### src/rtl/shift_sched_if.sv
// Request/result bundle for the shared shift-left sequencer.
// master: the client side (drives requests, accepts results); slave: the sequencer.
interface shift_sched_if #(
  parameter int unsigned n     = 8,
  parameter int unsigned amt_n = 3
);
  logic             req0_valid;
  logic             req0_ready;
  logic [n-1:0]     req0_d;
  logic [amt_n-1:0] req0_amt;
  logic             req1_valid;
  logic             req1_ready;
  logic [n-1:0]     req1_d;
  logic [amt_n-1:0] req1_amt;
  logic             res_valid;
  logic             res_ready;
  logic [n-1:0]     res;
  logic             res_id;
  logic             busy;

  modport master (
    output req0_valid, req0_d, req0_amt,
    output req1_valid, req1_d, req1_amt,
    output res_ready,
    input  req0_ready, req1_ready,
    input  res_valid, res, res_id, busy
  );

  modport slave (
    input  req0_valid, req0_d, req0_amt,
    input  req1_valid, req1_d, req1_amt,
    input  res_ready,
    output req0_ready, req1_ready,
    output res_valid, res, res_id, busy
  );
endinterface

### src/rtl/shift_sched.sv
// shift_sched: round-robin sequencer in front of an iterative shift-left-logical
// accumulator. One job in flight at a time; result returned tagged with the
// requester id.
// Build option: SHIFT_SCHED_MULTIBIT_EN shifts by 2 per cycle while at least two
// positions remain (same results, fewer cycles).
module shift_sched #(
  parameter int unsigned n     = 8,
  parameter int unsigned amt_n = 3
) (
  input  logic         clk,
  input  logic         rst,
  shift_sched_if.slave bus
);

  typedef enum logic [1:0] {
    IDLE  = 2'd0,
    SHIFT = 2'd1,
    DONE  = 2'd2
  } state_t;

  localparam logic [amt_n-1:0] CNT_ZERO = amt_n'(0);
  localparam logic [amt_n-1:0] CNT_ONE  = amt_n'(1);
`ifdef SHIFT_SCHED_MULTIBIT_EN
  localparam logic [amt_n-1:0] CNT_TWO  = amt_n'(2);
`endif

  state_t           state_q, state_d;
  logic [n-1:0]     acc_q, acc_d;
  logic [amt_n-1:0] cnt_q, cnt_d;
  logic             id_q, id_d;
  logic             last_q, last_d;
  logic             grant0_c, grant1_c;

  // Round-robin grant: a lone requester wins, a tie goes to the one not served last.
  always_comb begin
    grant0_c = bus.req0_valid && (!bus.req1_valid || last_q);
    grant1_c = bus.req1_valid && (!bus.req0_valid || !last_q);
  end

  // Ready only in IDLE, and forced low while reset is asserted.
  assign bus.req0_ready = rst && (state_q == IDLE) && grant0_c;
  assign bus.req1_ready = rst && (state_q == IDLE) && grant1_c;

  // Result port is a decode of the registered state; zero when not presenting.
  assign bus.res_valid = (state_q == DONE);
  assign bus.res       = (state_q == DONE) ? acc_q : '0;
  assign bus.res_id    = (state_q == DONE) && id_q;
  assign bus.busy      = (state_q != IDLE);

  // State and datapath registers; reset makes req0 win the first tie.
  always_ff @(posedge clk or negedge rst) begin
    if (!rst) begin
      state_q <= IDLE;
      acc_q   <= '0;
      cnt_q   <= '0;
      id_q    <= 1'b0;
      last_q  <= 1'b1;
    end else begin
      state_q <= state_d;
      acc_q   <= acc_d;
      cnt_q   <= cnt_d;
      id_q    <= id_d;
      last_q  <= last_d;
    end
  end

  // Next-state and datapath update.
  always_comb begin
    state_d = state_q;
    acc_d   = acc_q;
    cnt_d   = cnt_q;
    id_d    = id_q;
    last_d  = last_q;
    unique case (state_q)
      IDLE: begin
        if (grant0_c) begin
          acc_d   = bus.req0_d;
          cnt_d   = bus.req0_amt;
          id_d    = 1'b0;
          last_d  = 1'b0;
          state_d = (bus.req0_amt != CNT_ZERO) ? SHIFT : DONE;
        end else if (grant1_c) begin
          acc_d   = bus.req1_d;
          cnt_d   = bus.req1_amt;
          id_d    = 1'b1;
          last_d  = 1'b1;
          state_d = (bus.req1_amt != CNT_ZERO) ? SHIFT : DONE;
        end
      end
      SHIFT: begin
`ifdef SHIFT_SCHED_MULTIBIT_EN
        if (cnt_q >= CNT_TWO) begin
          acc_d = acc_q << 2;
          cnt_d = cnt_q - CNT_TWO;
          if (cnt_q == CNT_TWO) state_d = DONE;
        end else begin
          acc_d   = acc_q << 1;
          cnt_d   = cnt_q - CNT_ONE;
          state_d = DONE;
        end
`else
        acc_d = acc_q << 1;
        cnt_d = cnt_q - CNT_ONE;
        if (cnt_q == CNT_ONE) state_d = DONE;
`endif
      end
      DONE: begin
        if (bus.res_ready) state_d = IDLE;
      end
      default: state_d = IDLE;
    endcase
  end

endmodule
### src/flat_wrapper.sv
// flat-port wrapper written by rule: the top's interface ports become plain ports
module shift_sched_flat 
#(
  parameter int unsigned n     = 8,
  parameter int unsigned amt_n = 3
)
  (clk, rst, bus_req0_valid, bus_req0_d, bus_req0_amt, bus_req1_valid, bus_req1_d, bus_req1_amt, bus_res_ready, bus_req0_ready, bus_req1_ready, bus_res_valid, bus_res, bus_res_id, bus_busy);
  shift_sched_if #(.n(n), .amt_n(amt_n)) bus_i ();
  input  logic clk;
  input  logic rst;
  input wire logic [$bits(bus_i.req0_valid)-1:0] bus_req0_valid;
  input wire logic [$bits(bus_i.req0_d)-1:0] bus_req0_d;
  input wire logic [$bits(bus_i.req0_amt)-1:0] bus_req0_amt;
  input wire logic [$bits(bus_i.req1_valid)-1:0] bus_req1_valid;
  input wire logic [$bits(bus_i.req1_d)-1:0] bus_req1_d;
  input wire logic [$bits(bus_i.req1_amt)-1:0] bus_req1_amt;
  input wire logic [$bits(bus_i.res_ready)-1:0] bus_res_ready;
  output wire logic [$bits(bus_i.req0_ready)-1:0] bus_req0_ready;
  output wire logic [$bits(bus_i.req1_ready)-1:0] bus_req1_ready;
  output wire logic [$bits(bus_i.res_valid)-1:0] bus_res_valid;
  output wire logic [$bits(bus_i.res)-1:0] bus_res;
  output wire logic [$bits(bus_i.res_id)-1:0] bus_res_id;
  output wire logic [$bits(bus_i.busy)-1:0] bus_busy;
  assign bus_i.req0_valid = bus_req0_valid;
  assign bus_i.req0_d = bus_req0_d;
  assign bus_i.req0_amt = bus_req0_amt;
  assign bus_i.req1_valid = bus_req1_valid;
  assign bus_i.req1_d = bus_req1_d;
  assign bus_i.req1_amt = bus_req1_amt;
  assign bus_i.res_ready = bus_res_ready;
  assign bus_req0_ready = bus_i.req0_ready;
  assign bus_req1_ready = bus_i.req1_ready;
  assign bus_res_valid = bus_i.res_valid;
  assign bus_res = bus_i.res;
  assign bus_res_id = bus_i.res_id;
  assign bus_busy = bus_i.busy;
  shift_sched #(.n(n), .amt_n(amt_n)) u_core (.clk(clk), .rst(rst), .bus(bus_i));
endmodule
### config.mk
export PLATFORM = asap7
export DESIGN_NAME = shift_sched_flat
export DESIGN_NICKNAME = d
export VERILOG_FILES = /design/src/rtl/shift_sched_if.sv /design/src/rtl/shift_sched.sv /design/src/flat_wrapper.sv
export SDC_FILE = /design/constraint.sdc
export NUM_CORES = 1
export LEC_CHECK = 0
export BUFFER_PORTS_ARGS = -buffer_cell BUFx4_ASAP7_75t_R
export CAP_MARGIN = 20
export CORE_UTILIZATION = 35
export CORNER = BC
export CTS_CLUSTER_SIZE = 40
export DETAILED_ROUTE_END_ITERATION = 12
export GPL_ROUTABILITY_DRIVEN = 0
export GPL_TIMING_DRIVEN = 0
export PLACE_DENSITY = 0.65
export SYNTH_ARGS = -nofsm -noshare
export SYNTH_HDL_FRONTEND = slang
export SYNTH_SLANG_ARGS = --single-unit
### constraint.sdc
# times in ps, capacitances in fF
create_clock -name clk -period 297 [get_ports clk]
set_input_delay 74.25 -clock clk [delete_from_list [all_inputs] [get_ports clk]]
set_output_delay 74.25 -clock clk [all_outputs]
set_load 2 [all_outputs]
### asap7_excerpts/config.mk
# Excerpt of asap7/config.mk
# A value set with ?= is a default, which the design's own settings replace.
export DONT_USE_CELLS          = *x1p*_ASAP7* *xp*_ASAP7*
export DONT_USE_CELLS          += SDF* ICG*
export MIN_ROUTING_LAYER       ?= M2
export MIN_CLK_ROUTING_LAYER   ?= M4
export MAX_ROUTING_LAYER       ?= M7
### asap7_excerpts/tech.lef
# Excerpt of asap7/lef/asap7_tech_1x_201209.lef
LAYER M2
  TYPE ROUTING ;
  DIRECTION HORIZONTAL ;
  WIDTH 0.018 ;
  PITCH 0.045 0.036 ;
END M2
LAYER M3
  TYPE ROUTING ;
  DIRECTION VERTICAL ;
  PITCH 0.036 ;
  WIDTH 0.018 ;
END M3
LAYER M4
  TYPE ROUTING ;
  DIRECTION HORIZONTAL ;
  PITCH 0.048 ;
  WIDTH 0.024 ;
END M4
LAYER M5
  TYPE ROUTING ;
  DIRECTION VERTICAL ;
  PITCH 0.048 ;
  WIDTH 0.024 ;
END M5
LAYER M6
  TYPE ROUTING ;
  DIRECTION HORIZONTAL ;
  PITCH 0.064 ;
  WIDTH 0.032 ;
END M6
LAYER M7
  TYPE ROUTING ;
  DIRECTION VERTICAL ;
  PITCH 0.064 ;
  WIDTH 0.032 ;
  TYPE ROUTING ;
  DIRECTION VERTICAL ;
END M7
# Excerpt of asap7/lef/asap7sc7p5t_28_R_1x_220121a.lef
SITE asap7sc7p5t
  CLASS CORE ;
  SIZE 0.054 BY 0.270 ;
END asap7sc7p5t
### asap7_excerpts/setRC.tcl
# Excerpt of asap7/setRC.tcl
# kohm/um and fF/um, for estimates until the routed wires are extracted.
set_layer_rc -layer M2 -resistance 4.62311E-02 -capacitance 1.84542E-01
set_layer_rc -layer M3 -resistance 3.63251E-02 -capacitance 1.53955E-01
set_layer_rc -layer M4 -resistance 2.03083E-02 -capacitance 1.89434E-01
set_layer_rc -layer M5 -resistance 1.93005E-02 -capacitance 1.71593E-01
set_layer_rc -layer M6 -resistance 1.18619E-02 -capacitance 1.76146E-01
set_layer_rc -layer M7 -resistance 1.25311E-02 -capacitance 1.47030E-01
set_wire_rc -signal -resistance 3.23151E-02 -capacitance 1.73323E-01
set_wire_rc -clock -resistance 5.13971E-02 -capacitance 1.44549E-01
### asap7_excerpts/cells.lib
/* Parts of the Liberty data used for synthesis and timing (excerpt, values as in the source).
   Cells: for some kinds of gate, the type with the most instances after synthesis of run 1. It also
   covers part of the worst setup path after synthesis of run 1. Delay tables are given for some
   arcs of that path. Further tables are examples, with their first few index points only. Units and
   nominal conditions, the same in each file, are given once. Other cells, attributes and tables are
   omitted. */
/* asap7/lib/NLDM/asap7sc7p5t_AO_RVT_FF_nldm_211120.lib.gz */
library (asap7sc7p5t_AO_RVT_FF_nldm_211120) {
  delay_model : table_lookup;
  capacitive_load_unit (1,ff);
  leakage_power_unit : "1pW";
  time_unit : "1ps";
  voltage_unit : "1V";
  nom_temperature : 0;
  nom_voltage : 0.77;
  operating_conditions (PVT_0P77V_0C) {
    process : 1;
    temperature : 0;
    voltage : 0.77;
  }
  cell (AO21x1_ASAP7_75t_R) {
    area : 0.08748;
    leakage_power () {
      value : 82.0151;
    }
    pin (Y) {
      direction : output;
      function : "(A1 * A2) + (B)";
      max_capacitance : 46.08;
    }
    pin (A1) {
      direction : input;
      capacitance : 0.620008;
    }
    pin (A2) {
      direction : input;
      capacitance : 0.634173;
    }
    pin (B) {
      direction : input;
      capacitance : 0.634463;
    }
  }
}
/* asap7/lib/NLDM/asap7sc7p5t_INVBUF_RVT_FF_nldm_220122.lib.gz */
library (asap7sc7p5t_INVBUF_RVT_FF_nldm_211120) {
  lu_table_template (delay_template_7x7_x1) {
    variable_1 : input_net_transition;
    variable_2 : total_output_net_capacitance;
  }
  cell (BUFx3_ASAP7_75t_R) {
    area : 0.08748;
    pin (Y) {
      direction : output;
      function : "A";
      max_capacitance : 92.16;
      timing () {
        related_pin : "A";
        timing_sense : positive_unate;
        timing_type : combinational;
        cell_fall (delay_template_7x7_x1) {
          index_1 ("5, 10, 20, 40, 80, 160, 320");
          index_2 ("1.44, 2.88, 5.76, 11.52, 23.04, 46.08, 92.16");
          values ( \
            "12.1753, 13.7857, 16.5021, 21.2998, 30.376, 48.2728, 83.9723", \
            "13.7892, 15.4008, 18.1104, 22.91, 31.9999, 49.9048, 85.5989", \
            "16.8735, 18.4813, 21.196, 26.0084, 35.091, 52.977, 88.6855", \
            "21.4569, 23.1935, 26.0286, 30.9357, 40.0614, 57.9568, 93.6266", \
            "27.9178, 29.7985, 32.795, 37.8172, 47.0131, 64.9496, 100.498", \
            "36.7644, 38.8452, 42.1467, 47.4446, 56.6964, 74.5096, 110.114", \
            "49.6091, 51.953, 55.6697, 61.3955, 71.0156, 88.8578, 124.479" \
          );
        }
      }
    }
    pin (A) {
      direction : input;
      capacitance : 0.693513;
    }
  }
  cell (BUFx6f_ASAP7_75t_R) {
    area : 0.1458;
    leakage_power () {
      value : 260.93;
    }
    pin (Y) {
      direction : output;
      function : "A";
      max_capacitance : 184.32;
    }
    pin (A) {
      direction : input;
      capacitance : 1.33316;
    }
  }
  cell (INVx1_ASAP7_75t_R) {
    area : 0.04374;
    leakage_power () {
      value : 32.6162;
    }
    pin (Y) {
      direction : output;
      function : "!A";
      max_capacitance : 46.08;
    }
    pin (A) {
      direction : input;
      capacitance : 0.683716;
    }
  }
}
/* asap7/lib/NLDM/asap7sc7p5t_SIMPLE_RVT_FF_nldm_211120.lib.gz */
library (asap7sc7p5t_SIMPLE_RVT_FF_nldm_250407) {
  lu_table_template (delay_template_7x7) {
    variable_1 : input_net_transition;
    variable_2 : total_output_net_capacitance;
  }
  cell (AND3x1_ASAP7_75t_R) {
    area : 0.08748;
    cell_leakage_power : 64.4823;
    leakage_power () {
      value : 64.4823;
    }
    pin (Y) {
      direction : output;
      function : "(A * B * C)";
      max_capacitance : 46.08;
    }
    pin (A) {
      direction : input;
      capacitance : 0.653322;
    }
    pin (B) {
      direction : input;
      capacitance : 0.612447;
    }
    pin (C) {
      direction : input;
      capacitance : 0.645417;
    }
  }
  cell (NAND2x1_ASAP7_75t_R) {
    area : 0.08748;
    pin (Y) {
      direction : output;
      function : "(!A) + (!B)";
      max_capacitance : 46.08;
      timing () {
        related_pin : "B";
        timing_sense : negative_unate;
        timing_type : combinational;
        cell_rise (delay_template_7x7) {
          index_1 ("5, 10, 20, 40, 80, 160, 320");
          index_2 ("0.72, 1.44, 2.88, 5.76, 11.52, 23.04, 46.08");
          values ( \
            "6.22961, 8.31209, 12.2772, 19.9626, 35.14, 65.3641, 125.764", \
            "7.80387, 9.91639, 13.8902, 21.6295, 36.8554, 67.1283, 127.512", \
            "10.0462, 12.84, 17.2648, 25.0184, 40.2995, 70.6058, 131.058", \
            "13.3297, 16.99, 22.7989, 31.8865, 47.2529, 77.6117, 138.115", \
            "18.2496, 23.0692, 30.6842, 42.7136, 61.0688, 91.7357, 152.261", \
            "25.8527, 32.0535, 42.1948, 58.0262, 82.2779, 119.461, 180.477", \
            "38.1517, 46.3585, 59.5284, 80.5217, 112.785, 161.697, 236.168" \
          );
        }
      }
    }
    pin (A) {
      direction : input;
      capacitance : 1.07898;
    }
    pin (B) {
      direction : input;
      capacitance : 1.08055;
    }
  }
}
/* asap7/lib/NLDM/asap7sc7p5t_SEQ_RVT_FF_nldm_220123.lib */
library (asap7sc7p5t_SEQ_RVT_FF_nldm_220123) {
  power_lut_template (passive_power_template_7x1) {
    variable_1 : input_transition_time;
  }
  cell (DFFASRHQNx1_ASAP7_75t_R) {
    area : 0.37908;
    leakage_power () {
      value : 190.671;
    }
    pin (QN) {
      direction : output;
      function : "IQN";
      max_capacitance : 46.08;
    }
    pin (CLK) {
      direction : input;
      capacitance : 0.503152;
      internal_power () {
        when : "(!D * !RESETN * !SETN * !QN)";
        rise_power (passive_power_template_7x1) {
          index_1 ("5, 10, 20");
          values ( \
            "0.3345, 0.32966, 0.324972" \
          );
        }
      }
    }
    pin (D) {
      direction : input;
      capacitance : 0.623429;
    }
    pin (RESETN) {
      direction : input;
      capacitance : 0.802909;
    }
    pin (SETN) {
      direction : input;
      capacitance : 1.16446;
    }
    ff (IQN,IQNN) {
      clear : "!SETN";
      clocked_on : "CLK";
      next_state : "!D";
      preset : "!RESETN";
    }
  }
}
Use of the excerpt's cells after synthesis of run 1.
Cells by type: AND3x1 (number 20, area of all instances 1.750 um^2); INVx1 (number 17, area of all instances 0.744 um^2); DFFASRHQNx1 (number 15, area of all instances 5.686 um^2); AO21x1 (number 15, area of all instances 1.312 um^2); BUFx6f (number 5, area of all instances 0.729 um^2); NAND2x1 (number 5, area of all instances 0.437 um^2); BUFx3 (number 2, area of all instances 0.175 um^2); other types (22) (number 41, area of all instances 4.943 um^2); all cells (number 120, area of all instances 15.776 um^2).

Cell delays on the worst setup path before layout of run 1. OpenSTA, ideal clock, no wires.

Path type: input to output. Arrival at the input port: 74.2 ps.

Arc by arc: BUFx3 (timing arc A to Y, transitions fall to fall, input transition 0.0 ps, fanout 7, load capacitance 7.92 fF, cell delay 16.7 ps); BUFx4f (timing arc A to Y, transitions fall to fall, input transition 16.2 ps, fanout 10, load capacitance 6.72 fF, cell delay 19.2 ps); NAND2x1 (timing arc B to Y, transitions fall to rise, input transition 11.9 ps, fanout 2, load capacitance 1.21 fF, cell delay 9.7 ps); AND5x1 (timing arc E to Y, transitions rise to rise, input transition 13.5 ps, fanout 1, load capacitance 2.00 fF, cell delay 33.9 ps).

Arrival: 153.7 ps. Required time: 222.8 ps. Setup slack: 69.0 ps.

==> results of run 1 <==
[routing by layer]
| layer | vias to the layer above | wire, um | global-route usage |
|---|---|---|---|
| M7 | - | 0 | 0 |
| M6 | 0 | 0 | 0 |
| M5 | 2 | 24 | 0.0359 |
| M4 | 22 | 33 | 0.0198 |
| M3 | 88 | 175 | 0.126 |
| M2 | 697 | 147 | 0.144 |
| M1 | 522 | - | - |
[cell usage after synthesis (2+ instances only)]
master,n,area share
AND3x1,20,0.11
INVx1,17,0.047
AO21x1,15,0.083
DFFASRHQNx1,15,0.36
AO222x2,8,0.089
BUFx6f,5,0.046
NAND2x1,5,0.028
AND2x2,3,0.017
NAND2x2,3,0.028
AND5x1,2,0.015
AO22x1,2,0.017
BUFx2,2,0.0092
BUFx3,2,0.011
INVx2,2,0.0074
NOR2x1,2,0.011
OA211x2,2,0.015
OA21x2,2,0.013
OR3x1,2,0.011
[state kept, by name, summed over array words and instances (netlist names)]
register / flops
u_core.id_q: 1
u_core.acc_q: 8
u_core.last_q: 1
u_core.cnt_q: 3
u_core.state_q: 2
[final timing paths]
kind / start / end / slack [ps] / depth (start not counted)
worst min register to register: u_core.cnt_q[2] / u_core.cnt_q[2] / 44 / 1
worst max-delay path: u_core.last_q / bus_req0_ready / 41 / 4
worst min-delay path: rst / u_core.acc_q[6] / 43 / 1
min in group clk: u_core.cnt_q[2] / u_core.cnt_q[2] / 44 / 1
max in group asynchronous: rst / u_core.last_q / 231 / 1
worst max register to register: u_core.last_q / u_core.cnt_q[0] / 136 / 5
[metrics by stage]
step                setup WS, ps  power [uW]  instances  area, um2  utilization
global route                33.4         572        224       22.0        0.510
finish                      40.7         550        224       22.0        0.510
floorplan                   69.0         445        134       16.4            -
CTS                         39.3         554        224       22.0        0.510
detailed placement          41.9         511        220       21.7        0.503
global placement            42.0         505        220       21.7        0.503
[final cells by class]
class	instances	area share
sequential	15	0.259
clock buffer	4	0.0133
multi-input combinational	75	0.365
buffer	10	0.0531
tap	48	0.0637
inverter	19	0.0392
tie	15	0.0299
timing repair buffer	38	0.177
[kinds of logic (layout without fill, tap and decap cells)]
family / Yosys count / after routing / synth area share
simple gates: 39 / 39 / 0.235
compound gates: 35 / 35 / 0.263
buf+inv: 29 / 71 / 0.128
flops: 15 / 15 / 0.360
other cells: 1 / 15 / 0.00277
xor+xnor: 1 / 1 / 0.0102
[worst register-to-register path, stage delays in order, from the launching register on]
cell	delay [ps]
DFFASRHQNx1	55
NAND2x2	24
BUFx6f	20
AND3x1	20
AO21x1	12
AO221x1	18
[power by group through the flow]
| stage | logic, uW | clock network (uW) | registers [uW] |
|---|---|---|---|
| floorplan | 293 | 0 | 152 |
| global placement | 351 | 0 | 154 |
| detailed placement | 356 | 0 | 155 |
| CTS | 357 | 44.8 | 152 |
| global route | 370 | 47.3 | 154 |
| finish | 354 | 43.8 | 152 |
==> summary.txt, run 1 <==
Status -> completed
Routed Antenna Nets -> 0
DR pass1 iterations -> 2
Synthesized area -> 15.8 um2
Core Box Area -> 43.0 um2
Total grt overflow -> 0
Clock Skew -> 2.13 ps
Share of cells above drive strength 1 -> 0.432
Async SR Flop Fraction -> 1.00
Setup TNS -> 0 ps
Power share of the sequential group -> 0.276
Initial DRC Count -> 37
Max VDD drop -> 0.00493 V
Period Utilization, post-route -> 0.863
Most used DFF post-synth -> DFFASRHQNx1
Synthesized flop and latch total -> 15
Worst setup EP type -> primary output
Pwr dens -> 25,000 nW/um2
Wire length per cell -> 1.71 um
Switch share -> 0.394
Total Wirelength -> 382 um
Register Area -> 5.69 um2
Vias per Instance -> 5.94
Hold buffers post-CTS -> 0
Setup Buffers After CTS -> 0
# fillers -> 248
Arrival @ worst endpoint -> 182 ps
First-pass GRT wire length -> 633 um
WHS -> 42.9 ps
Die H -> 8.71 um
Final hold violation count -> 0
Commonest non-fill, non-tap cells in the layout -> 38 x BUFx4, 20 x AND3x1, 17 x INVx1
Clock latency on the worst-skew pair -> 32 ps
# H-tree levels -> 1
Vias -> 1,331
Minimum clock period -> 256 ps
Vias in the first global route -> 1,362
RSZ-0062 raised after global routing -> false
ANT cells -> 0
Tot GR Track Use -> 0.0665
# resized after CTS -> 0
Footprint of the multi-input gates -> 8.02 um2
IO Pins -> 40
Fin nets -> 204
Comb pwr share -> 0.644
Leakage power -> 0.0119 uW
Hold Crit Class -> primary input to async pin
Clock power share -> 0.080
Clk slew on worst S/H paths -> 21 ps
Final setup vio count -> 0
Int Power -> 333 uW
CTS Buffer Depth -> 2
Die width -> 8.71 um
Largest net degree at the start of global routing -> 18
Crit Path Max Fanout -> 10
Net Switching -> 217 uW
Delay-heaviest family, CP -> flip-flops
Max Cap Viol -> 0
CP Launch Type -> flop
CP bufs+invs -> 2
CTS root buf -> BUFx2
Worst Setup Path Type -> flop to primary output
Synth unique cells -> 29
Synthesized instance count -> 120
Yosys warns -> 1
Cell Chain, Critical Path -> NAND2x2 > BUFx6f > AND5x1 > BUFx4
FMAX -> 3900 MHz
Total CTS buffers -> 3
Post-synthesis sequential area ratio -> 0.360
TritonCTS clock tree -> done
Initial Util -> 0.367
Count of pins over their slew limit -> 0
Full die area -> 75.9 um2
Slew HR -> 0.884
CTS Sinks -> 15
Syn avg cell area -> 0.131 um2
Worst slew pin tran -> 37.1 ps
Detail Placement HPWL -> 309 um
Worst path max stage delay -> 55 ps
Commonest non-fill, non-tap cell in the layout -> BUFx4
PortBufs -> 38
Required time of the critical path -> 223 ps
P&R area growth vs syn -> 39.2%
DRC -> 0
Std-Cell Rows -> 24
Slowest cell on crit path -> DFFASRHQNx1
No activity file was read; power rests on OpenSTA's default activity.
==> run 2, diff against run 1 <==
- PLACE_DENSITY: 0.65 -> unset
==> run 2 against run 1 <==
Effect of this change:
- global-route usage shrank 0.32 points
- sequential share of layout area is the same
- die area is the same
- clock-buffer cell count is the same
- combinational power is essentially flat
- clock skew shrank 0.10 ps
- worst setup slack gained 1.2 ps
- routed wire length shrank 1.3%
- critical path type is now primary input to primary output
==> summary.txt, run 2 (synthesis results as in run 1) <==
Status -> completed (unchanged)
Vias in the first global route -> 1,344 (was 1,362)
Critical path origin -> bus_req1_valid (was u_core.last_q)
Setup Buffers After CTS -> 0 (unchanged)
FMAX -> 3920 MHz (was 3900 MHz)
Final setup vio count -> 0 (unchanged)
Pwr dens -> 25,000 nW/um2 (about the same)
Slowest cell on crit path -> AND5x1 (was DFFASRHQNx1)
Total CTS buffers -> 3 (unchanged)
Die width -> 8.71 um (unchanged)
Tot GR Track Use -> 0.0633 (was 0.0665)
Crit Path Max Fanout -> 10 (unchanged)
Hold Crit Class -> primary input to async pin (unchanged)
# resized after CTS -> 0 (unchanged)
Final hold violation count -> 0 (unchanged)
FF-to-FF Start -> u_core.last_q (unchanged)
Clk slew on worst S/H paths -> 20 ps (was 21 ps)
CP bufs+invs -> 3 (was 2)
Vias per Instance -> 5.89 (was 5.94)
Std-Cell Rows -> 24 (unchanged)
Count of pins over their slew limit -> 0 (unchanged)
Core Box Area -> 43.0 um2 (unchanged)
Total grt overflow -> 0 (unchanged)
Biggest register -> u_core.acc_q (unchanged)
Minimum clock period -> 255 ps (was 256 ps)
Clock Skew -> 2.03 ps (was 2.13 ps)
CTS Buffer Depth -> 2 (unchanged)
R2R cell count -> 5 (unchanged)
Final std cells w/o fill -> 224 (unchanged)
Share of cells above drive strength 1 -> 0.432 (unchanged)
Die H -> 8.71 um (unchanged)
First-pass GRT wire length -> 607 um (was 633 um)
# fillers -> 267 (was 248)
Commonest non-fill, non-tap cell in the layout -> BUFx4 (unchanged)
Fin nets -> 204 (unchanged)
Worst setup EP type -> primary output (unchanged)
Worst Setup Path Type -> primary input to primary output (was flop to primary output)
CTS root buf -> BUFx2 (unchanged)
RSZ-0062 raised after global routing -> false (unchanged)
Wire length per cell -> 1.68 um (was 1.71 um)
Setup TNS -> 0 ps (unchanged)
Period Utilization, post-route -> 0.859 (was 0.863)
Reg2reg setup slack -> 137 ps (was 136 ps)
P&R area growth vs syn -> 39.2% (unchanged)
Commonest non-fill, non-tap cells in the layout -> 38 x BUFx4, 20 x AND3x1, 17 x INVx1 (unchanged)
Clock latency on the worst-skew pair -> 32 ps (about the same)
Worst path max stage delay -> 30 ps (was 55 ps)
Max VDD drop -> 0.00353 V (was 0.00493 V)
Max Cap Viol -> 0 (unchanged)
Largest register FFs -> 8 (unchanged)
DR pass1 iterations -> 3 (was 2)
Required time of the critical path -> 223 ps (about the same)
DP Cell Count -> 220 (unchanged)
Total Wirelength -> 377 um (was 382 um)
CP Launch Type -> primary input (was flop)
Largest net degree at the start of global routing -> 18 (unchanged)
Full die area -> 75.9 um2 (unchanged)
TritonCTS clock tree -> done (unchanged)
Slew HR -> 0.889 (was 0.884)
Cell Chain, Critical Path -> BUFx4 > NAND2x2 > BUFx6f > AND5x1 > BUFx4 (was NAND2x2 > BUFx6f > AND5x1 > BUFx4)
Initial Util -> 0.367 (unchanged)
# H-tree levels -> 1 (unchanged)
Delay-heaviest family, CP -> buffers and inverters (was flip-flops)
R2R Path End -> u_core.cnt_q[0] (unchanged)
Worst Setup EP -> bus_req0_ready (unchanged)
PortBufs -> 38 (unchanged)
Routed Antenna Nets -> 0 (unchanged)
DRC -> 0 (unchanged)
Leakage power -> 0.0119 uW (unchanged)
Initial DRC Count -> 33 (was 37)
Top Registers -> u_core.acc_q (8), u_core.cnt_q (3), u_core.state_q (2) (unchanged)
Worst slew pin tran -> 35.7 ps (was 37.1 ps)
Hold buffers post-CTS -> 0 (unchanged)
Worst path depth -> 5 (was 4)
IO Pins -> 40 (unchanged)
ANT cells -> 0 (unchanged)
Arrival @ worst endpoint -> 181 ps (was 182 ps)
Vias -> 1,320 (was 1,331)
CP most frequent cell -> BUFx4
Detail Placement HPWL -> 308 um (was 309 um)
CTS Sinks -> 15 (unchanged)
run 2: cell counts in the layout (fill, tap and decap cells not counted):
Identical to the previous run, type by type.
run 2: per-stage QoR:
stage	utilization	setup slack (ps)	hold WS (ps)	power (uW)	instance area, um2
floorplan	-	69.0	41.4	445	16.4
global placement	0.503	41.8	43.6	506	21.7
detailed placement	0.503	41.4	43.9	510	21.7
CTS	0.510	41.1	43.2	552	22.0
global route	0.510	36.3	42.7	568	22.0
finish	0.510	41.8	42.7	549	22.0
run 2: power by group:
| group | total, uW | internal [uW] | switching, uW | leakage [uW] |
|---|---|---|---|---|
| logic | 355 | 186 | 169 | 0.00997 |
| clock network | 42.8 | 18.0 | 24.8 | 0.000174 |
| registers | 152 | 129 | 23.0 | 0.00171 |
| total | 549 | 333 | 216 | 0.0119 |
run 2: worst register-to-register path: cells and delay by family (launching register included):
kind | cells | stage delay, ps
AOI/OAI and AO/OA | 2 | 29
and+or+nand+nor | 2 | 43
DFF | 1 | 55
buffers and inverters | 1 | 20
run 2: metal layers:
metal	global-route usage	vias up	share of wire	wire length, um
M7	0	-	0	0
M6	0	0	0	0
M5	0.0286	2	0.058	22
M4	0.0177	24	0.082	31
M3	0.133	78	0.50	189
M2	0.129	694	0.35	133
M1	-	522	-	-
run 2: worst min-delay path by stage:
stage | from | to | slack, ps | depth (start not counted)
5_1_grt | rst | u_core.id_q | 43 | 1
4_1_cts | rst | u_core.id_q | 43 | 1
3_3_place_gp | u_core.cnt_q[2] | u_core.cnt_q[2] | 44 | 1
2_1_floorplan | u_core.cnt_q[2] | u_core.cnt_q[2] | 41 | 1
6_report | rst | u_core.id_q | 43 | 1
3_5_place_dp | u_core.cnt_q[2] | u_core.cnt_q[2] | 44 | 1
run 2: area by class of cell:
class | count | area (um2) | share of cell area
Sequential cell | 15 | 5.69 | 0.259
Clock buffer | 4 | 0.292 | 0.0133
Tie cell | 15 | 0.656 | 0.0299
Timing Repair Buffer | 38 | 3.88 | 0.177
Inverter | 19 | 0.860 | 0.0392
Multi-Input combinational cell | 75 | 8.02 | 0.365
Tap cell | 48 | 1.40 | 0.0637
Buffer | 10 | 1.17 | 0.0531
